Note: the PDK is modified. The flow below ran on ASAP7 with modified .lib files, in which the cells' delays, pin capacitances and power were randomly rescaled. The results are therefore not those of the original ASAP7. The other PDK files (.lef, .gds, wire RC) are unchanged.

$ cat config.mk
export PLATFORM = asap7
export DESIGN_NAME = uart_baud_generator
export DESIGN_NICKNAME = d
export VERILOG_FILES = /design/src/rtl/uart_baud_generator.sv
export SDC_FILE = /design/constraint.sdc
export NUM_CORES = 1
export LEC_CHECK = 0
export CORE_MARGIN = 1
export CORE_UTILIZATION = 50
export CORNER = TC
export CTS_BUF_LIST = BUFx2_ASAP7_75t_R BUFx4_ASAP7_75t_R BUFx8_ASAP7_75t_R
export CTS_CLUSTER_SIZE = 24
export DETAILED_ROUTE_END_ITERATION = 16
export DONT_BUFFER_PORTS = 1
export GPL_ROUTABILITY_DRIVEN = 0
export PLACE_DENSITY = 0.76
export SLEW_MARGIN = 20
export SYNTH_ARGS = -nofsm -noshare
export SYNTH_HDL_FRONTEND = slang
export SYNTH_SLANG_ARGS = --single-unit
export TC_NLDM_LIB_FILES = /design/modified/asap7sc7p5t_AO_RVT_TT_nldm_211120.lib /design/modified/asap7sc7p5t_INVBUF_RVT_TT_nldm_220122.lib /design/modified/asap7sc7p5t_OA_RVT_TT_nldm_211120.lib /design/modified/asap7sc7p5t_SIMPLE_RVT_TT_nldm_211120.lib /design/modified/asap7sc7p5t_SEQ_RVT_TT_nldm_220123.lib
export TNS_END_PERCENT = 1
$ cat constraint.sdc
# times in ps, capacitances in fF
create_clock -name clk -period 715 [get_ports clk]
set_input_delay 143 -clock clk [delete_from_list [all_inputs] [get_ports clk]]
set_output_delay 143 -clock clk [all_outputs]
set_load 10 [all_outputs]
$ cat src/rtl/uart_baud_generator.sv
// Baud-rate tick generator: fractional divider producing oversampling, bit-boundary
// and mid-bit strobes for eight selectable UART rates, with synchronous realign.
module uart_baud_generator #(
  parameter int CLK_HZ     = 100_000_000,
  parameter int OVERSAMPLE = 16,
  parameter int FRAC_BITS  = 4
) (
  input  logic                          clk,
  input  logic                          reset,
  input  logic                          enable,
  input  logic                          restart,
  input  logic [2:0]                    baud_select,
  output logic                          sample_tick,
  output logic                          bit_tick,
  output logic                          mid_tick,
  output logic [$clog2(OVERSAMPLE)-1:0] bit_phase,
  output logic                          rate_pending
);

  localparam int PHASE_W = $clog2(OVERSAMPLE);
  localparam int FW      = (FRAC_BITS > 0) ? FRAC_BITS : 1;

  function automatic longint baud_of(input logic [2:0] r);
    case (r)
      3'd0:    return longint'(1200);
      3'd1:    return longint'(4800);
      3'd2:    return longint'(9600);
      3'd3:    return longint'(19200);
      3'd4:    return longint'(38400);
      3'd5:    return longint'(57600);
      3'd6:    return longint'(115200);
      default: return longint'(230400);
    endcase
  endfunction

  // Rounded divisor in units of 2^-FRAC_BITS clock cycles per sample.
  function automatic longint div_of(input logic [2:0] r);
    longint num;
    longint den;
    num = longint'(CLK_HZ) << FRAC_BITS;
    den = baud_of(r) * longint'(OVERSAMPLE);
    return (longint'(2) * num + den) / (longint'(2) * den);
  endfunction

  localparam longint D_SLOW = div_of(3'd0);
  localparam int     CNT_W  = $clog2((D_SLOW >> FRAC_BITS) + longint'(2));

  function automatic logic [CNT_W-1:0] int_of(input logic [2:0] r);
    return CNT_W'(div_of(r) >> FRAC_BITS);
  endfunction

  function automatic logic [FW-1:0] frac_of(input logic [2:0] r);
    return FW'(div_of(r) % (longint'(1) << FRAC_BITS));
  endfunction

  localparam logic [CNT_W-1:0] I_TAB [8] = '{
    int_of(3'd0), int_of(3'd1), int_of(3'd2), int_of(3'd3),
    int_of(3'd4), int_of(3'd5), int_of(3'd6), int_of(3'd7)
  };
  localparam logic [FW-1:0] F_TAB [8] = '{
    frac_of(3'd0), frac_of(3'd1), frac_of(3'd2), frac_of(3'd3),
    frac_of(3'd4), frac_of(3'd5), frac_of(3'd6), frac_of(3'd7)
  };

  localparam logic [CNT_W-1:0]   CNT_ONE    = CNT_W'(1);
  localparam logic [PHASE_W-1:0] PHASE_ONE  = PHASE_W'(1);
  localparam logic [PHASE_W-1:0] PHASE_LAST = PHASE_W'(OVERSAMPLE - 1);
  localparam logic [PHASE_W-1:0] PHASE_MID  = PHASE_W'(OVERSAMPLE / 2 - 1);

  for (genvar g = 0; g < 8; g++) begin : g_div_check
    if ((div_of(3'(g)) >> FRAC_BITS) < longint'(2)) begin : g_too_fast
      $error("uart_baud_generator: integer divisor below 2 for rate %0d", g);
    end
  end
  if (OVERSAMPLE < 4 || (OVERSAMPLE & (OVERSAMPLE - 1)) != 0) begin : g_os_check
    $error("uart_baud_generator: OVERSAMPLE must be a power of two >= 4");
  end
  if (FRAC_BITS < 0 || FRAC_BITS > 8) begin : g_frac_check
    $error("uart_baud_generator: FRAC_BITS must be within 0..8");
  end

  logic [2:0]         sel_r;
  logic [2:0]         rate_r;
  logic [CNT_W-1:0]   cnt_r;
  logic [FW-1:0]      acc_r;
  logic [PHASE_W-1:0] phase_r;
  logic               sample_tick_r;
  logic               bit_tick_r;
  logic               mid_tick_r;

  logic               tick_s;
  logic               bit_end_s;
  logic               mid_s;
  logic [FW:0]        sum_s;
  logic [2:0]         next_rate_s;
  logic [CNT_W-1:0]   load_i_s;
  logic [CNT_W-1:0]   carry_ext_s;

  // Tick decode, fractional add and the divisor for the next load.
  always_comb begin
    tick_s      = enable && (cnt_r == {CNT_W{1'b0}});
    bit_end_s   = tick_s && (phase_r == PHASE_LAST);
    mid_s       = tick_s && (phase_r == PHASE_MID);
    sum_s       = {1'b0, acc_r} + {1'b0, F_TAB[rate_r]};
    if (restart || bit_end_s) begin
      next_rate_s = sel_r;
    end else begin
      next_rate_s = rate_r;
    end
    load_i_s    = I_TAB[next_rate_s];
    carry_ext_s = {{(CNT_W-1){1'b0}}, sum_s[FW]};
  end

  // Register baud_select so a rate change never races the period logic.
  always_ff @(posedge clk or negedge reset) begin
    if (!reset) begin
      sel_r <= 3'd0;
    end else begin
      sel_r <= baud_select;
    end
  end

  // Period counter, fractional accumulator, bit phase, active rate and tick registers.
  always_ff @(posedge clk or negedge reset) begin
    if (!reset) begin
      rate_r        <= 3'd0;
      cnt_r         <= I_TAB[3'd0] - CNT_ONE;
      acc_r         <= {FW{1'b0}};
      phase_r       <= {PHASE_W{1'b0}};
      sample_tick_r <= 1'b0;
      bit_tick_r    <= 1'b0;
      mid_tick_r    <= 1'b0;
    end else if (restart) begin
      rate_r        <= next_rate_s;
      cnt_r         <= load_i_s - CNT_ONE;
      acc_r         <= {FW{1'b0}};
      phase_r       <= {PHASE_W{1'b0}};
      sample_tick_r <= 1'b0;
      bit_tick_r    <= 1'b0;
      mid_tick_r    <= 1'b0;
    end else if (enable) begin
      sample_tick_r <= tick_s;
      bit_tick_r    <= bit_end_s;
      mid_tick_r    <= mid_s;
      if (tick_s) begin
        // The carry of this add stretches the period that starts now.
        rate_r  <= next_rate_s;
        cnt_r   <= load_i_s - CNT_ONE + carry_ext_s;
        acc_r   <= sum_s[FW-1:0];
        phase_r <= phase_r + PHASE_ONE;
      end else begin
        cnt_r <= cnt_r - CNT_ONE;
      end
    end else begin
      sample_tick_r <= 1'b0;
      bit_tick_r    <= 1'b0;
      mid_tick_r    <= 1'b0;
    end
  end

  assign sample_tick  = sample_tick_r;
  assign bit_tick     = bit_tick_r;
  assign mid_tick     = mid_tick_r;
  assign bit_phase    = phase_r;
  assign rate_pending = (sel_r != rate_r);

endmodule
$ cat asap7_excerpts/config.mk
# Some lines of asap7/config.mk
# A value set with ?= is a default, which the design's own settings replace.
export DONT_USE_CELLS          = *x1p*_ASAP7* *xp*_ASAP7*
export DONT_USE_CELLS          += SDF* ICG*
export IO_PLACER_H             ?= M4
export IO_PLACER_V             ?= M5
export MIN_ROUTING_LAYER       ?= M2
export MIN_CLK_ROUTING_LAYER   ?= M4
export MAX_ROUTING_LAYER       ?= M7
$ cat asap7_excerpts/tech.lef
# Some lines of asap7/lef/asap7_tech_1x_201209.lef
LAYER M1
  TYPE ROUTING ;
  DIRECTION VERTICAL ;
  PITCH 0.036 ;
  WIDTH 0.018 ;
END M1
LAYER M2
  TYPE ROUTING ;
  DIRECTION HORIZONTAL ;
  WIDTH 0.018 ;
  PITCH 0.045 0.036 ;
END M2
LAYER M3
  TYPE ROUTING ;
  DIRECTION VERTICAL ;
  PITCH 0.036 ;
  WIDTH 0.018 ;
END M3
LAYER M4
  TYPE ROUTING ;
  DIRECTION HORIZONTAL ;
  PITCH 0.048 ;
  WIDTH 0.024 ;
END M4
LAYER M5
  TYPE ROUTING ;
  DIRECTION VERTICAL ;
  PITCH 0.048 ;
  WIDTH 0.024 ;
END M5
LAYER M6
  TYPE ROUTING ;
  DIRECTION HORIZONTAL ;
  PITCH 0.064 ;
  WIDTH 0.032 ;
END M6
LAYER M7
  TYPE ROUTING ;
  DIRECTION VERTICAL ;
  PITCH 0.064 ;
  WIDTH 0.032 ;
  TYPE ROUTING ;
  DIRECTION VERTICAL ;
END M7
# Some lines of asap7/lef/asap7sc7p5t_28_R_1x_220121a.lef
SITE asap7sc7p5t
  CLASS CORE ;
  SIZE 0.054 BY 0.270 ;
END asap7sc7p5t
$ cat asap7_excerpts/setRC.tcl
# Some lines of asap7/setRC.tcl
# kohm/um and fF/um, for estimates until the routed wires are extracted.
set_layer_rc -layer M2 -resistance 4.62311E-02 -capacitance 1.84542E-01
set_layer_rc -layer M3 -resistance 3.63251E-02 -capacitance 1.53955E-01
set_layer_rc -layer M4 -resistance 2.03083E-02 -capacitance 1.89434E-01
set_layer_rc -layer M5 -resistance 1.93005E-02 -capacitance 1.71593E-01
set_layer_rc -layer M6 -resistance 1.18619E-02 -capacitance 1.76146E-01
set_layer_rc -layer M7 -resistance 1.25311E-02 -capacitance 1.47030E-01
set_wire_rc -signal -resistance 3.23151E-02 -capacitance 1.73323E-01
set_wire_rc -clock -resistance 5.13971E-02 -capacitance 1.44549E-01
$ cat asap7_excerpts/modified/cells.lib
/* modified .lib: these are not the original PDK's values */
/* Excerpt of the modified library that the flow read. Cells: for some kinds of gate, the type with
   the most total area after synthesis of run 1. It also covers part of the worst setup path after
   layout of run 1. Some of that path's arcs have their delay table, with only the index points near
   the path's slews and loads. Of an arc's conditions, only those that set its delay on the path are
   kept. The other tables are samples, cut to their first index points. All files have the units and
   conditions of the first. Other cells, attributes and tables are omitted. */
/* /design/modified/asap7sc7p5t_AO_RVT_TT_nldm_211120.lib (modified) */
library (asap7sc7p5t_AO_RVT_TT_nldm_211120) {
  delay_model : table_lookup;
  capacitive_load_unit (1,ff);
  leakage_power_unit : "1pW";
  time_unit : "1ps";
  voltage_unit : "1V";
  input_threshold_pct_fall : 50;
  input_threshold_pct_rise : 50;
  nom_voltage : 0.7;
  output_threshold_pct_fall : 50;
  output_threshold_pct_rise : 50;
  slew_lower_threshold_pct_fall : 10;
  slew_lower_threshold_pct_rise : 10;
  slew_upper_threshold_pct_fall : 90;
  slew_upper_threshold_pct_rise : 90;
  lu_table_template (delay_template_7x7_x1) {
    variable_1 : input_net_transition;
    variable_2 : total_output_net_capacitance;
  }
  power_lut_template (power_template_7x7_x1) {
    variable_1 : input_transition_time;
    variable_2 : total_output_net_capacitance;
  }
  cell (AO21x1_ASAP7_75t_R) {
    area : 0.08748;
    leakage_power () {
      value : 220.826;
    }
    pin (Y) {
      direction : output;
      function : "(A1 * A2) + (B)";
      max_capacitance : 46.08;
      internal_power () {
        related_pin : "B";
        when : "(!A1 * !A2)";
        rise_power (power_template_7x7_x1) {
          index_1 ("5, 10");
          index_2 ("0.72, 1.44");
          values ( \
            "0.0656968, 0.0683319", \
            "0.0629928, 0.065479" \
          );
        }
      }
    }
    pin (A1) {
      direction : input;
      capacitance : 0.728393;
      rise_capacitance : 0.728393;
      fall_capacitance : 0.717197;
    }
    pin (A2) {
      direction : input;
      capacitance : 0.746726;
      rise_capacitance : 0.746726;
      fall_capacitance : 0.746189;
    }
    pin (B) {
      direction : input;
      capacitance : 0.747665;
      rise_capacitance : 0.739508;
      fall_capacitance : 0.747665;
    }
  }
  cell (AOI21x1_ASAP7_75t_R) {
    area : 0.11664;
    pin (Y) {
      direction : output;
      function : "(!A1 * !B) + (!A2 * !B)";
      max_capacitance : 23.04;
      timing () {
        related_pin : "A2";
        timing_sense : negative_unate;
        timing_type : combinational;
        cell_rise (delay_template_7x7_x1) {
          index_1 ("20, 40");
          index_2 ("11.52, 23.04");
          values ( \
            "36.0125, 64.5018", \
            "39.4315, 68.039" \
          );
        }
      }
    }
    pin (A1) {
      direction : input;
      capacitance : 1.4574;
      rise_capacitance : 1.43947;
      fall_capacitance : 1.4574;
    }
    pin (A2) {
      direction : input;
      capacitance : 1.26191;
      rise_capacitance : 1.26191;
      fall_capacitance : 1.26083;
    }
    pin (B) {
      direction : input;
      capacitance : 1.48602;
      rise_capacitance : 1.48602;
      fall_capacitance : 1.48344;
    }
  }
}
/* /design/modified/asap7sc7p5t_INVBUF_RVT_TT_nldm_220122.lib (modified) */
library (asap7sc7p5t_INVBUF_RVT_TT_nldm_211120) {
  lu_table_template (delay_template_7x7_x1) {
    variable_1 : input_net_transition;
    variable_2 : total_output_net_capacitance;
  }
  cell (BUFx6f_ASAP7_75t_R) {
    area : 0.1458;
    leakage_power () {
      value : 380.623;
    }
    pin (Y) {
      direction : output;
      function : "A";
      max_capacitance : 184.32;
      timing () {
        related_pin : "A";
        timing_sense : positive_unate;
        timing_type : combinational;
        cell_rise (delay_template_7x7_x1) {
          index_1 ("5, 10");
          index_2 ("2.88, 5.76, 11.52");
          values ( \
            "10.576, 12.3195, 15.3813", \
            "11.8223, 13.5622, 16.6284" \
          );
        }
      }
    }
    pin (A) {
      direction : input;
      capacitance : 1.52764;
      rise_capacitance : 1.52615;
      fall_capacitance : 1.52764;
    }
  }
  cell (INVx1_ASAP7_75t_R) {
    area : 0.04374;
    leakage_power () {
      value : 54.2283;
    }
    pin (Y) {
      direction : output;
      function : "!A";
      max_capacitance : 46.08;
      timing () {
        related_pin : "A";
        timing_sense : negative_unate;
        timing_type : combinational;
        cell_rise (delay_template_7x7_x1) {
          index_1 ("5, 10");
          index_2 ("0.72, 1.44");
          values ( \
            "4.76593, 6.79046", \
            "6.00256, 8.01497" \
          );
        }
      }
    }
    pin (A) {
      direction : input;
      capacitance : 0.638526;
      rise_capacitance : 0.638526;
      fall_capacitance : 0.638236;
    }
  }
}
/* /design/modified/asap7sc7p5t_OA_RVT_TT_nldm_211120.lib (modified) */
library (asap7sc7p5t_OA_RVT_TT_nldm_211120) {
  lu_table_template (delay_template_7x7_x1) {
    variable_1 : input_net_transition;
    variable_2 : total_output_net_capacitance;
  }
  cell (OA21x2_ASAP7_75t_R) {
    area : 0.10206;
    leakage_power () {
      value : 328.971;
    }
    pin (Y) {
      direction : output;
      function : "(A1 * B) + (A2 * B)";
      max_capacitance : 92.16;
    }
    pin (A1) {
      direction : input;
      capacitance : 0.615699;
      rise_capacitance : 0.607331;
      fall_capacitance : 0.615699;
    }
    pin (A2) {
      direction : input;
      capacitance : 0.649229;
      rise_capacitance : 0.648156;
      fall_capacitance : 0.649229;
    }
    pin (B) {
      direction : input;
      capacitance : 0.635646;
      rise_capacitance : 0.635646;
      fall_capacitance : 0.627273;
    }
  }
  cell (OAI21x1_ASAP7_75t_R) {
    area : 0.11664;
    pin (Y) {
      direction : output;
      function : "(!A1 * !A2) + (!B)";
      max_capacitance : 46.08;
      timing () {
        related_pin : "A2";
        timing_sense : negative_unate;
        timing_type : combinational;
        cell_fall (delay_template_7x7_x1) {
          index_1 ("40, 80");
          index_2 ("1.44, 2.88");
          values ( \
            "14.0568, 18.2397", \
            "18.0514, 23.3096" \
          );
        }
      }
    }
    pin (A1) {
      direction : input;
      capacitance : 1.23476;
      rise_capacitance : 1.23476;
      fall_capacitance : 1.21773;
    }
    pin (A2) {
      direction : input;
      capacitance : 1.05727;
      rise_capacitance : 1.05727;
      fall_capacitance : 1.05719;
    }
    pin (B) {
      direction : input;
      capacitance : 1.38827;
      rise_capacitance : 1.38589;
      fall_capacitance : 1.38827;
    }
  }
}
/* /design/modified/asap7sc7p5t_SIMPLE_RVT_TT_nldm_211120.lib (modified) */
library (asap7sc7p5t_SIMPLE_RVT_TT_nldm_211120) {
  lu_table_template (delay_template_7x7_x1) {
    variable_1 : input_net_transition;
    variable_2 : total_output_net_capacitance;
  }
  power_lut_template (power_template_7x7_x1) {
    variable_1 : input_transition_time;
    variable_2 : total_output_net_capacitance;
  }
  cell (AND2x2_ASAP7_75t_R) {
    area : 0.08748;
    leakage_power () {
      value : 253.138;
    }
    pin (Y) {
      direction : output;
      function : "(A * B)";
      max_capacitance : 92.16;
      internal_power () {
        related_pin : "B";
        rise_power (power_template_7x7_x1) {
          index_1 ("5, 10, 20");
          index_2 ("1.44, 2.88, 5.76");
          values ( \
            "0.113813, 0.118966, 0.124242", \
            "0.111615, 0.116711, 0.122108", \
            "0.107655, 0.110612, 0.115319" \
          );
        }
      }
    }
    pin (A) {
      direction : input;
      capacitance : 0.63799;
      rise_capacitance : 0.63799;
      fall_capacitance : 0.620536;
    }
    pin (B) {
      direction : input;
      capacitance : 0.694745;
      rise_capacitance : 0.694353;
      fall_capacitance : 0.694745;
    }
  }
  cell (AND4x1_ASAP7_75t_R) {
    area : 0.10206;
    pin (Y) {
      direction : output;
      function : "(A * B * C * D)";
      max_capacitance : 46.08;
      timing () {
        related_pin : "D";
        timing_sense : positive_unate;
        timing_type : combinational;
        cell_rise (delay_template_7x7_x1) {
          index_1 ("5, 10, 20");
          index_2 ("1.44, 2.88");
          values ( \
            "32.0616, 38.6986", \
            "32.9241, 39.556", \
            "34.3982, 41.0257" \
          );
        }
      }
    }
    pin (A) {
      direction : input;
      capacitance : 0.784898;
      rise_capacitance : 0.783371;
      fall_capacitance : 0.784898;
    }
    pin (B) {
      direction : input;
      capacitance : 0.729328;
      rise_capacitance : 0.729328;
      fall_capacitance : 0.714343;
    }
    pin (C) {
      direction : input;
      capacitance : 0.725081;
      rise_capacitance : 0.725081;
      fall_capacitance : 0.707639;
    }
    pin (D) {
      direction : input;
      capacitance : 0.749468;
      rise_capacitance : 0.749468;
      fall_capacitance : 0.732339;
    }
  }
  cell (FAx1_ASAP7_75t_R) {
    area : 0.20412;
    leakage_power () {
      value : 339.502;
    }
    pin (CON) {
      direction : output;
      function : "(!A * !B) + (!A * !CI) + (!B * !CI)";
      max_capacitance : 46.08;
      timing () {
        related_pin : "A";
        timing_sense : negative_unate;
        timing_type : combinational;
        cell_rise (delay_template_7x7_x1) {
          index_1 ("5, 10");
          index_2 ("0.72, 1.44, 2.88");
          values ( \
            "12.629, 16.3337, 23.7026", \
            "13.681, 17.421, 24.7809" \
          );
        }
      }
    }
    pin (SN) {
      direction : output;
      function : "(A * B * !CI) + (A * !B * CI) + (!A * B * CI) + (!A * !B * !CI)";
      max_capacitance : 46.08;
    }
    pin (A) {
      direction : input;
      capacitance : 1.90004;
      rise_capacitance : 1.89622;
      fall_capacitance : 1.90004;
    }
    pin (B) {
      direction : input;
      capacitance : 2.07658;
      rise_capacitance : 2.07569;
      fall_capacitance : 2.07658;
    }
    pin (CI) {
      direction : input;
      capacitance : 1.55424;
      rise_capacitance : 1.55199;
      fall_capacitance : 1.55424;
    }
  }
  cell (NAND2x1_ASAP7_75t_R) {
    area : 0.08748;
    leakage_power () {
      value : 172.435;
    }
    pin (Y) {
      direction : output;
      function : "(!A) + (!B)";
      max_capacitance : 46.08;
    }
    pin (A) {
      direction : input;
      capacitance : 1.01989;
      rise_capacitance : 1.01989;
      fall_capacitance : 0.98259;
    }
    pin (B) {
      direction : input;
      capacitance : 1.02004;
      rise_capacitance : 1.01851;
      fall_capacitance : 1.02004;
    }
  }
  cell (NAND3x1_ASAP7_75t_R) {
    area : 0.16038;
    pin (Y) {
      direction : output;
      function : "(!A) + (!B) + (!C)";
      max_capacitance : 46.08;
      timing () {
        related_pin : "C";
        timing_sense : negative_unate;
        timing_type : combinational;
        cell_rise (delay_template_7x7_x1) {
          index_1 ("10, 20");
          index_2 ("0.72, 1.44");
          values ( \
            "13.1082, 15.6467", \
            "16.1385, 18.5641" \
          );
        }
      }
    }
    pin (A) {
      direction : input;
      capacitance : 1.33239;
      rise_capacitance : 1.33126;
      fall_capacitance : 1.33239;
    }
    pin (B) {
      direction : input;
      capacitance : 1.29814;
      rise_capacitance : 1.29814;
      fall_capacitance : 1.24339;
    }
    pin (C) {
      direction : input;
      capacitance : 1.24424;
      rise_capacitance : 1.24424;
      fall_capacitance : 1.18431;
    }
  }
  cell (NOR2x1_ASAP7_75t_R) {
    area : 0.08748;
    leakage_power () {
      value : 98.4754;
    }
    pin (Y) {
      direction : output;
      function : "(!A * !B)";
      max_capacitance : 46.08;
      timing () {
        related_pin : "A";
        timing_sense : negative_unate;
        timing_type : combinational;
        cell_rise (delay_template_7x7_x1) {
          index_1 ("5, 10, 20");
          index_2 ("0.72, 1.44, 2.88");
          values ( \
            "8.73638, 11.3774, 16.5801", \
            "10.1517, 12.8136, 18.0434", \
            "12.3989, 15.3609, 20.6188" \
          );
        }
      }
    }
    pin (A) {
      direction : input;
      capacitance : 0.941278;
      rise_capacitance : 0.905918;
      fall_capacitance : 0.941278;
    }
    pin (B) {
      direction : input;
      capacitance : 0.956149;
      rise_capacitance : 0.956149;
      fall_capacitance : 0.953827;
    }
  }
  cell (OR3x1_ASAP7_75t_R) {
    area : 0.08748;
    leakage_power () {
      value : 93.8472;
    }
    pin (Y) {
      direction : output;
      function : "(A) + (B) + (C)";
      max_capacitance : 46.08;
      timing () {
        related_pin : "A";
        timing_sense : positive_unate;
        timing_type : combinational;
        cell_rise (delay_template_7x7_x1) {
          index_1 ("10, 20");
          index_2 ("0.72, 1.44, 2.88");
          values ( \
            "8.83844, 10.6406, 14.0773", \
            "10.5347, 12.3412, 15.7817" \
          );
        }
      }
    }
    pin (A) {
      direction : input;
      capacitance : 0.751216;
      rise_capacitance : 0.751216;
      fall_capacitance : 0.748553;
    }
    pin (B) {
      direction : input;
      capacitance : 0.702389;
      rise_capacitance : 0.688014;
      fall_capacitance : 0.702389;
    }
    pin (C) {
      direction : input;
      capacitance : 0.702752;
      rise_capacitance : 0.687036;
      fall_capacitance : 0.702752;
    }
  }
  cell (TIEHIx1_ASAP7_75t_R) {
    area : 0.04374;
    leakage_power () {
      value : 1.42047;
    }
    pin (H) {
      direction : output;
      function : "1";
    }
  }
  cell (XNOR2x2_ASAP7_75t_R) {
    area : 0.16038;
    leakage_power () {
      value : 208.153;
    }
    pin (Y) {
      direction : output;
      function : "(A * B) + (!A * !B)";
      max_capacitance : 92.16;
      timing () {
        related_pin : "A";
        timing_sense : negative_unate;
        timing_type : combinational;
        when : "!B";
        cell_fall (delay_template_7x7_x1) {
          index_1 ("40, 80");
          index_2 ("2.88, 5.76, 11.52");
          values ( \
            "36.052, 40.6224, 48.517", \
            "41.0656, 45.625, 53.5238" \
          );
        }
      }
    }
    pin (A) {
      direction : input;
      capacitance : 1.17691;
      rise_capacitance : 1.17176;
      fall_capacitance : 1.17691;
    }
    pin (B) {
      direction : input;
      capacitance : 1.13782;
      rise_capacitance : 1.13782;
      fall_capacitance : 1.01128;
    }
  }
}
/* /design/modified/asap7sc7p5t_SEQ_RVT_TT_nldm_220123.lib (modified) */
library (asap7sc7p5t_SEQ_RVT_TT_nldm_220123) {
  lu_table_template (delay_template_7x7) {
    variable_1 : input_net_transition;
    variable_2 : total_output_net_capacitance;
  }
  power_lut_template (passive_power_template_7x1) {
    variable_1 : input_transition_time;
  }
  cell (DFFASRHQNx1_ASAP7_75t_R) {
    area : 0.37908;
    leakage_power () {
      value : 253.928;
    }
    pin (QN) {
      direction : output;
      function : "IQN";
      max_capacitance : 46.08;
      timing () {
        related_pin : "CLK";
        timing_sense : non_unate;
        timing_type : rising_edge;
        cell_rise (delay_template_7x7) {
          index_1 ("5, 10, 20");
          index_2 ("0.72, 1.44, 2.88");
          values ( \
            "31.2845, 34.4483, 39.651", \
            "32.3365, 35.4993, 40.7055", \
            "34.3833, 37.5567, 42.7573" \
          );
        }
      }
    }
    pin (CLK) {
      direction : input;
      capacitance : 0.476786;
      rise_capacitance : 0.476786;
      fall_capacitance : 0.474929;
      internal_power () {
        when : "(!D * !RESETN * !SETN * !QN)";
        rise_power (passive_power_template_7x1) {
          index_1 ("5, 10, 20");
          values ( \
            "0.229632, 0.227133, 0.222936" \
          );
        }
      }
    }
    pin (D) {
      direction : input;
      capacitance : 0.578529;
      rise_capacitance : 0.578529;
      fall_capacitance : 0.575518;
    }
    pin (RESETN) {
      direction : input;
      capacitance : 0.761984;
      rise_capacitance : 0.761984;
      fall_capacitance : 0.759444;
    }
    pin (SETN) {
      direction : input;
      capacitance : 1.11183;
      rise_capacitance : 1.10956;
      fall_capacitance : 1.11183;
    }
    ff (IQN,IQNN) {
      clear : "!SETN";
      clocked_on : "CLK";
      next_state : "!D";
      preset : "!RESETN";
    }
  }
}
The following results are with the modified .lib, not the original.
# Use of the excerpt's cells after synthesis of run 1
[synth_cell_usage]
columns = ["lib_cell", "count", "area_um2"]
rows = [
  ["DFFASRHQNx1", 30, 11.372],
  ["AND2x2", 14, 1.225],
  ["AO21x1", 14, 1.225],
  ["OR3x1", 12, 1.050],
  ["OA21x2", 8, 0.816],
  ["OAI21x1", 7, 0.816],
  ["XNOR2x2", 5, 0.802],
  ["INVx1", 18, 0.787],
  ["NAND2x1", 9, 0.787],
  ["BUFx6f", 5, 0.729],
  ["AOI21x1", 5, 0.583],
  ["NOR2x1", 6, 0.525],
  ["AND4x1", 4, 0.408],
  ["FAx1", 2, 0.408],
  ["NAND3x1", 2, 0.321],
  ["TIEHIx1", 1, 0.044],
  ["types not in the excerpt (26)", 57, 6.984],
  ["total", 199, 28.883],
]

# Cell delays on the worst setup path of the routed design of run 1
# Extracted parasitics: loads include the wires, and delays are computed at the effective capacitance, not at the whole load.
[layout_launch]
path_kind = "input to register"
port_arrival_ps = 143.0
[layout_path_arcs]
columns = ["lib_cell", "arc", "edges", "wire_delay_in_ps", "input_slew_ps", "fanout", "load_cap_fF", "arc_delay_ps"]
rows = [
  ["AND4x1", "D to Y", "rise to rise", 0.8, 2.4, 2, 2.11, 34.7],
  ["AND4x2", "D to Y", "rise to rise", 0.1, 25.9, 10, 11.01, 59.1],
  ["OAI21x1", "A2 to Y", "rise to fall", 2.4, 58.9, 3, 2.80, 20.3],
  ["AOI21x1", "A2 to Y", "fall to rise", 0.2, 24.5, 12, 12.44, 38.5],
  ["XNOR2x2", "A to Y", "rise to fall", 1.2, 75.6, 3, 3.18, 40.9],
  ["NAND3x1", "C to Y", "fall to rise", 0.2, 14.5, 1, 0.85, 14.9],
  ["AND4x1", "A to Y", "rise to rise", 0.1, 21.6, 1, 0.88, 29.9],
  ["OR3x1", "A to Y", "rise to rise", 0.1, 15.0, 1, 0.69, 9.6],
]
[layout_capture]
t_arrival_ps = 395.9
required_time_ps = 740.6
slack_ps = 344.6

The following results are with the modified .lib, not the original.
==> run summary, run 1 <==
worst hold slack = 39.88 ps
CTS Buf Count = 5
Synth Warn # = 1
Worst Max-Slew Pin Slew = 96.99 ps
area grow syn2layout = 7.723%
Worst Path Max Fanout = 12
PD cells = 3345 nW/um^2
post-synthesis simple-gate area fraction = 0.2559
Starting Density = 0.5241
post-synthesis register bit count = 30
final hold vios = 0
hold depth = 1
filler cell count = 303
Tot GR Track Use = 0.07312
Slowest-stage cell, CP = AND4x2
crit-path most repeated cell = AND4x1
Gate Count Post-Synth = 199
dpl hpwl = 361.1 microns
Final setup viols = 0
max_slew headroom = 0.6969
I/O pin count = 15
worst skew pair latency = 38 ps
Diodes inserted = 0
fin crit share = 0.5180
die height = 9.600 microns
Setup TNS = 0 ps
post-synth top area share = 0.3937
PortBufs = 0
post-route clock skew = 3.897 ps
critical path type = input pin to register
unrepaired setup endpoints after global routing = no
adder-cell share of the synthesized area = 0.01413
top cells by area, synth = DFFASRHQNx1 39%, AND2x2 4.2%, AO21x1 4.2%
area of the core = 55.11 sq um
Total Wirelength = 499 microns
largest net degree at the start of global routing = 31
hold_buf cts = 0
FP Rows = 27
post-route ant nets = 0
Compound-Gate Fraction of Synth Area = 0.2004
CP peak stage delay = 59 ps
final max-slew violation count = 0
final net count = 234
P_leak = 26.81 nW
crit-path cells = AND4x1, AND4x2, OAI21x1, AOI21x1, XNOR2x2, NAND3x1, AND4x1, OR3x1
CTS tree = done
Worst VDD drop = 726.8 uV
vias in the first global route = 1737
register area share after synthesis = 0.3937
largest family of logic cells by synthesized area = simple AND/OR/NAND/NOR gates
most frequent cells in the layout = 30 x DFFASRHQNx1, 30 x TIEHIx1, 18 x INVx1
Setup crit start kind = input pin
ys flop type = DFFASRHQNx1
PostCTS Resize Cnt = 0
WL per Instance = 1.782 microns
Worst Path Arrival = 396 ps
status = finished, final reports clean
vias post-DR = 1959
synthesized area = 28.88 sq um
share of cells above drive strength 1 = 0.2655
R2R cell count = 8
leading area contributor after synthesis = DFFASRHQNx1
Async SR Flop Fraction = 1.000
drt initial violations = 36
CTS clk-pin slew, worst paths = 24 ps
XOR/XNOR Fraction of Synth Area = 0.05603
post-CTS setup buffers = 0
synth unique cells = 42
gr ovfl total = 0
syn_area_per_cell = 0.1451 sq um
detailed-route DRC error count = 0
number of max-cap violations = 0
clock tree buffer depth = 2
Die Wd = 9.600 microns
die area = 92.16 sq um
vias per std cell = 6.996
CP Capture Type = register
Fmax = 2.700 GHz
Power Total = 104.1 uW
Hold Path Class = register to register
WP data required = 741 ps
CTS Sinks = 30
Min Clock Period, post-route = 370.4 ps
H-Tree Depth = 2
first-pass GRT wire length = 837 microns
root buffer cell = BUFx2
DRT Pass-1 Iters = 4
## cell type report
| type | instances | area [sq um] | area share |
|---|---|---|---|
| Multi-Input combinational cell | 138 | 15.21 | 0.4888 |
| Clock buffer | 6 | 0.5395 | 0.01734 |
| Tap cell | 54 | 1.575 | 0.05061 |
| Tie cell | 30 | 1.312 | 0.04217 |
| Inverter | 20 | 0.9623 | 0.03093 |
| Clock inverter | 2 | 0.1458 | 0.004686 |
| Sequential cell | 30 | 11.37 | 0.3655 |
## cell usage after synthesis, drive strengths merged (3+ instances only)
library cell,n
DFFASRHQN,30
INV,20
AND2,16
AO21,14
AND3,13
OR3,12
BUF,10
NAND2,9
OA21,8
NOR2,7
OAI21,7
AND4,6
XNOR2,6
AOI21,5
OA211,4
OR4,4
XOR2,4
AO221,3
AO32,3
OR2,3
## power by group
group | total (mW) | internal, mW | switching (mW) | leakage [nW]
clock | 0.0278 | 0.00829 | 0.0195 | 0.702
sequential | 0.0454 | 0.0359 | 0.00945 | 4.25
combinational | 0.0308 | 0.0112 | 0.0197 | 21.9
## metal layers
layer  track usage  vias to the layer above  wire length (microns)
M4         0.02737                       12                     47
M3          0.1400                      119                    243
M2          0.1712                     1117                    196
M7               0                        -                      0
M5         0.02001                        0                     12
M6               0                        0                      0
M1               -                      711                      -
## critical path: cells and delay by family
family                    cells  cell delay (ps)
AOI/OAI and AO/OA             2               59
and+or+nand+nor               5              148
xor gates and xnor gates      1               41
## path summary, 6_finish.rpt
check / startpoint / to / slack (ps)
worst max-delay path: enable / cnt_r[1] / 345
worst min-delay path: cnt_r[4] / cnt_r[4] / 40
worst max register to register: cnt_r[0] / cnt_r[1] / 382
worst min register to register: cnt_r[4] / cnt_r[4] / 40
max in group asynchronous: reset / cnt_r[1] / 600
min in group asynchronous: reset / cnt_r[6] / 86
## flip-flops by register name, indices dropped and copies added, names as in the netlist
| register | flops |
|---|---|
| cnt_r | 13 |
| acc_r | 4 |
| bit_phase | 4 |
| rate_r | 3 |
| sel_r | 3 |
| bit_tick | 1 |
| mid_tick | 1 |
| sample_tick | 1 |
## logic make-up after synthesis
group | Yosys count
AO/OA/AOI/OAI | 51
XOR/XNOR | 10
adder cells (fa/ha/maj) | 2
buffers and inverters | 30
flip-flops | 30
other | 1
AND/OR/NAND/NOR | 75
## metrics by stage
stage               std cells  utilization  setup WS, ps  area (sq um)
floorplan                 228            -         338.5         30.15
finish                    280       0.5646         344.6         31.11
global route              280       0.5646         341.6         31.11
detailed placement        272       0.5521         310.8         30.43
CTS                       280       0.5646         347.8         31.11
global placement          272       0.5521         313.9         30.43
Power figures use the tool's default switching activity.
==> run 2: changes to the inputs <==
ABC_AREA = 1   (was default)
PLACE_DENSITY = 0.78   (was 0.76)
clock period = 340 ps   (was 715 ps; I/O delays follow)
The following results are with the modified .lib, not the original.
==> run summary, run 2 <==
FF+latch area = 11.37 sq um
PD cells = 7143 nW/um^2
CTS clk-pin slew, worst paths = 21 ps
Setup crit start kind = register
CTS tree = done
most common cell after layout, fill and taps aside = INVx1
pre-CTS WS = 70.73 ps
max_slew headroom = 0.7011
PostCTS Resize Cnt = 0
clock tree buffer depth = 2
Die Wd = 9.538 microns
PortBufs = 0
Largest register FFs = 13
commonest cells in the netlist = 37 x INVx1, 30 x DFFASRHQNx1, 20 x AO21x1
Hold Path Class = input pin to asynchronous set/reset pin
Gate Count Post-Synth = 210
number of max-cap violations = 0
DRT M2 WL = 176 microns
first-pass GRT wire length = 779 microns
Register-to-Register Setup Slack = 68 ps
synthesized area = 28.42 sq um
final net count = 252
Worst VDD drop = 1825 uV
CTS Sinks = 30
routed wl M3 = 241 microns
Diodes inserted = 0
Worst Path Arrival = 299 ps
area of the core = 54.72 sq um
share of cells above drive strength 1 = 0.1885
critical path type = register to register
area post-placement = 31.04 sq um
Starting Density = 0.5193
Final setup viols = 0
DR top layer = M5
unrepaired setup endpoints after global routing = no
P_leak = 24.80 nW
H-Tree Depth = 2
most frequent cells in the layout = 37 x INVx1, 30 x DFFASRHQNx1, 30 x TIEHIx1
die height = 9.538 microns
Min Clock Period, post-route = 272.2 ps
CP Capture Type = register
WP data required = 367 ps
Power Total = 226.6 uW
Worst Path Max Fanout = 14
filler cell count = 299
post-synth top area share = 0.4002
FP Rows = 27
largest reg by FF count = cnt_r
register area share after synthesis = 0.4002
Multi-input gate area = 14.84 sq um
worst skew pair latency = 38 ps
I/O pin count = 15
Fmax = 3.674 GHz
leading area contributor after synthesis = DFFASRHQNx1
detailed-route DRC error count = 0
Setup TNS = 0 ps
vias post-DR = 1897
hold_buf cts = 0
dpl hpwl = 354.4 microns
root buffer cell = BUFx2
most frequent cell after synthesis = INVx1
DP Cell Count = 290
syn_area_per_cell = 0.1353 sq um
fin crit share = 0.8005
final hold vios = 0
area grow syn2layout = 11.65%
final worst slack = 67.84 ps
top cells by area, synth = DFFASRHQNx1 40%, AO21x1 6.2%, AOI21x1 6.2%
post-CTS setup buffers = 0
fin cells = 298
Tot GR Track Use = 0.06939
die area = 90.97 sq um
Async SR Flop Fraction = 1.000
Worst Max-Slew Pin Slew = 95.64 ps
post-synthesis register bit count = 30
ys flop type = DFFASRHQNx1
Total Wirelength = 474 microns
status = finished, final reports clean
post-route ant nets = 0
M4 WL = 41 microns
CTS Buf Count = 5
WL per Instance = 1.591 microns
gr ovfl total = 0
synth unique cells = 30
largest net degree at the start of global routing = 31
vias per std cell = 6.366
final max-slew violation count = 0
drt initial violations = 84
Synth Warn # = 1
DRT Pass-1 Iters = 3
vias in the first global route = 1722
post-route clock skew = 3.935 ps
Layout Cell Area excl Fill = 31.73 sq um
==> run 2: through the flow <==
step                  util  hold WS, ps
floorplan                -        35.57
global placement    0.5673        37.24
detailed placement  0.5673        37.17
CTS                 0.5798        11.77
global route        0.5798        9.169
finish              0.5798        12.64
==> run 2: layer usage <==
| metal | track usage | vias to the layer above |
|---|---|---|
| M1 | - | 727 |
| M2 | 0.1483 | 1054 |
| M3 | 0.1440 | 103 |
| M4 | 0.02480 | 13 |
| M5 | 0.02063 | 0 |
| M6 | 0 | 0 |
| M7 | 0 | - |
==> run 2: final cells by class <==
class	count	area share
repair buffers	1	0.002757
well taps	54	0.04963
tie cells	30	0.04136
multi-input cells	134	0.4678
inverters	41	0.05836
clock buffers	6	0.01700
clock inverters	2	0.004596
flip-flops and latches	30	0.3585
==> run 2: final timing paths <==
kind / from / end / cells past startpoint
max: cnt_r[0] / cnt_r[3] / 10
min: reset / cnt_r[2] / 0
max reg2reg: cnt_r[0] / cnt_r[3] / 10
min reg2reg: acc_r[3] / acc_r[3] / 1
max in group asynchronous: reset / cnt_r[4] / 0
min in group clk: baud_select[0] / sel_r[0] / 0
==> run 2: kinds of logic after synthesis <==
| family | share of synthesized area |
|---|---|
| AOI/OAI and AO/OA | 0.2540 |
| xor gates and xnor gates | 0.06208 |
| adders and majority gates | 0.01437 |
| buffers and inverters | 0.07594 |
| DFF | 0.4002 |
| other | 0.001539 |
| and+or+nand+nor | 0.1919 |
==> run 2: critical path, cell delays in order, from the launching register on <==
cell	delay [ps]
DFFASRHQNx1	51
NAND2x2	19
OR2x6	16
NOR2x2	12
AO31x2	29
AOI21x1	12
NOR2x1	29
XOR2x2	45
NAND2x1	13
OA21x2	22
AOI22x1	9
==> run 2: power breakdown <==
part / internal, mW / leakage (nW) / switching [mW]
combinational: 0.0271 / 19.8 / 0.0527
clock: 0.0174 / 0.702 / 0.0393
sequential: 0.0754 / 4.26 / 0.0146
==> run 3: changes to the inputs <==
clock period = 233 ps   (was 340 ps; I/O delays follow)
The following results are with the modified .lib, not the original.
==> run summary, run 3 (synthesized netlist as in run 2, its figures left out) <==
CTS tree = done
CP Capture Type = register
DRT Pass-1 Iters = 3
die area = 90.97 sq um
Die Wd = 9.538 microns
final net count = 284
failing checks = setup timing
Final setup viols = 2
gr ovfl total = 0
H-Tree Depth = 2
DP Cell Count = 318
area grow syn2layout = 21.81%
Slowest-stage cell, CP = DFFASRHQNx1
max_slew headroom = 0.6640
detailed-route DRC error count = 0
post-route clock skew = 3.882 ps
crit-path most repeated cell = OR2x6
DR top layer = M5
Setup crit start kind = register
CTS Sinks = 30
worst r2r src = cnt_r[1]
status = finished, violations left
area of the core = 54.72 sq um
final hold vios = 0
most common cell after layout, fill and taps aside = INVx1
CTS Buf Count = 5
Post-Route Utilization = 0.6326
crit-path cells = NAND2x2, OR2x6, OR2x6, OR4x1, AOI21x1, NOR2x2, XOR2x2, NAND2x1, OA21x2, AOI22x1
Worst Path Arrival = 262 ps
vias in the first global route = 1911
root buffer cell = BUFx2
die height = 9.538 microns
Tot GR Track Use = 0.07675
dpl hpwl = 403.6 microns
number of max-cap violations = 0
worst skew pair latency = 38 ps
routed wl M3 = 257 microns
largest reg by FF count = cnt_r
fin cells = 330
fin crit share = 1.004
clock tree buffer depth = 2
CP peak stage delay = 43 ps
M4 WL = 61 microns
Buf/Inv on CP = 0
final worst slack = -0.9974 ps
PortBufs = 0
critical path type = register to register
share of cells above drive strength 1 = 0.2935
worst hold slack = 9.665 ps
Total Wirelength = 513 microns
Min Clock Period, post-route = 234.0 ps
Worst Path Max Fanout = 5
final max-slew violation count = 0
post-route ant nets = 0
most frequent cells in the layout = 36 x INVx1, 30 x DFFASRHQNx1, 30 x TIEHIx1
FP Rows = 27
PD cells = 10330 nW/um^2
Hold Path Class = input pin to register
WP data required = 261 ps
P_leak = 28.63 nW
I/O pin count = 15
CTS clk-pin slew, worst paths = 22 ps
WL per Instance = 1.555 microns
Fmax = 4.274 GHz
Hold Crit Start = baud_select[1]
Worst VDD drop = 2280 uV
vias post-DR = 2088
Worst Max-Slew Pin Slew = 107.5 ps
post-CTS setup buffers = 0
vias per std cell = 6.327
drt initial violations = 47
CP startpoint = cnt_r[1]
first-pass GRT wire length = 866 microns
largest net degree at the start of global routing = 31
unrepaired setup endpoints after global routing = yes
DRT M2 WL = 175 microns
Crit path max-delay family = simple AND/OR/NAND/NOR gates
Starting Density = 0.5193
Largest register FFs = 13
Diodes inserted = 0
## run 3: changes by cell type in the layout (fill, tap and decap cells not counted)
cell | before | now
NOR2x1 | 10 | 9
AO21x1 | 20 | 19
BUFx3 | 1 | 28
BUFx2 | 5 | 9
BUFx6f | 0 | 1
INVx1 | 37 | 36
INVx2 | 5 | 6
NOR2x2 | 2 | 3
AO21x2 | 0 | 1
## run 3: path summary, 6_finish.rpt
check                      cells after the start  slack, ps   endpoint
min in group asynchronous                      1         32   cnt_r[3]
max reg2reg                                   10         -1   cnt_r[3]
max in group asynchronous                      1        160  cnt_r[12]
min reg2reg                                    1         36   acc_r[3]
max                                           10         -1   cnt_r[3]
min                                            1         10   sel_r[1]
## run 3: report_power, final
group	internal (mW)	switching [mW]	total [mW]
Sequential	0.110	0.0137	0.124
Clock	0.0254	0.0581	0.0836
Combinational	0.0545	0.0958	0.150
## run 3: metrics by stage
| step | setup TNS [ps] | area [sq um] | worst slack [ps] | total power [mW] |
|---|---|---|---|---|
| finish | -1.719 | 34.61 | -0.9974 | 0.3575 |
| global placement | 0 | 33.61 | 2.752 | 0.2697 |
| detailed placement | -0.6205 | 33.61 | -0.6205 | 0.2714 |
| floorplan | -23.19 | 29.74 | -13.16 | 0.2410 |
| CTS | 0 | 34.60 | 0.2963 | 0.3579 |
| global route | -16.68 | 34.61 | -5.116 | 0.3719 |
## run 3: final cells by class
cell class,count,area [sq um]
fill,291,20.11
multi-input combinational,134,14.92
sequential,30,11.37
timing repair buffer,33,2.887
inverter,41,1.866
tap,54,1.575
tie,30,1.312
clock buffer,6,0.5395
clock inverter,2,0.1458
## run 3: what timing repair did
action                                  in CTS  in global routing
hold buffers                                 4                  0
gates cloned                                 0                  0
endpoints found under the setup margin       1                  7
gates resized for setup                      1                  1
endpoints found under the hold margin       33                  0
## run 3: layer usage
layer / vias to the layer above / GRT usage
M1: 791 / -
M2: 1126 / 0.1705
M3: 153 / 0.1546
M4: 18 / 0.01837
M5: 0 / 0.03119
M6: 0 / 0
M7: - / 0
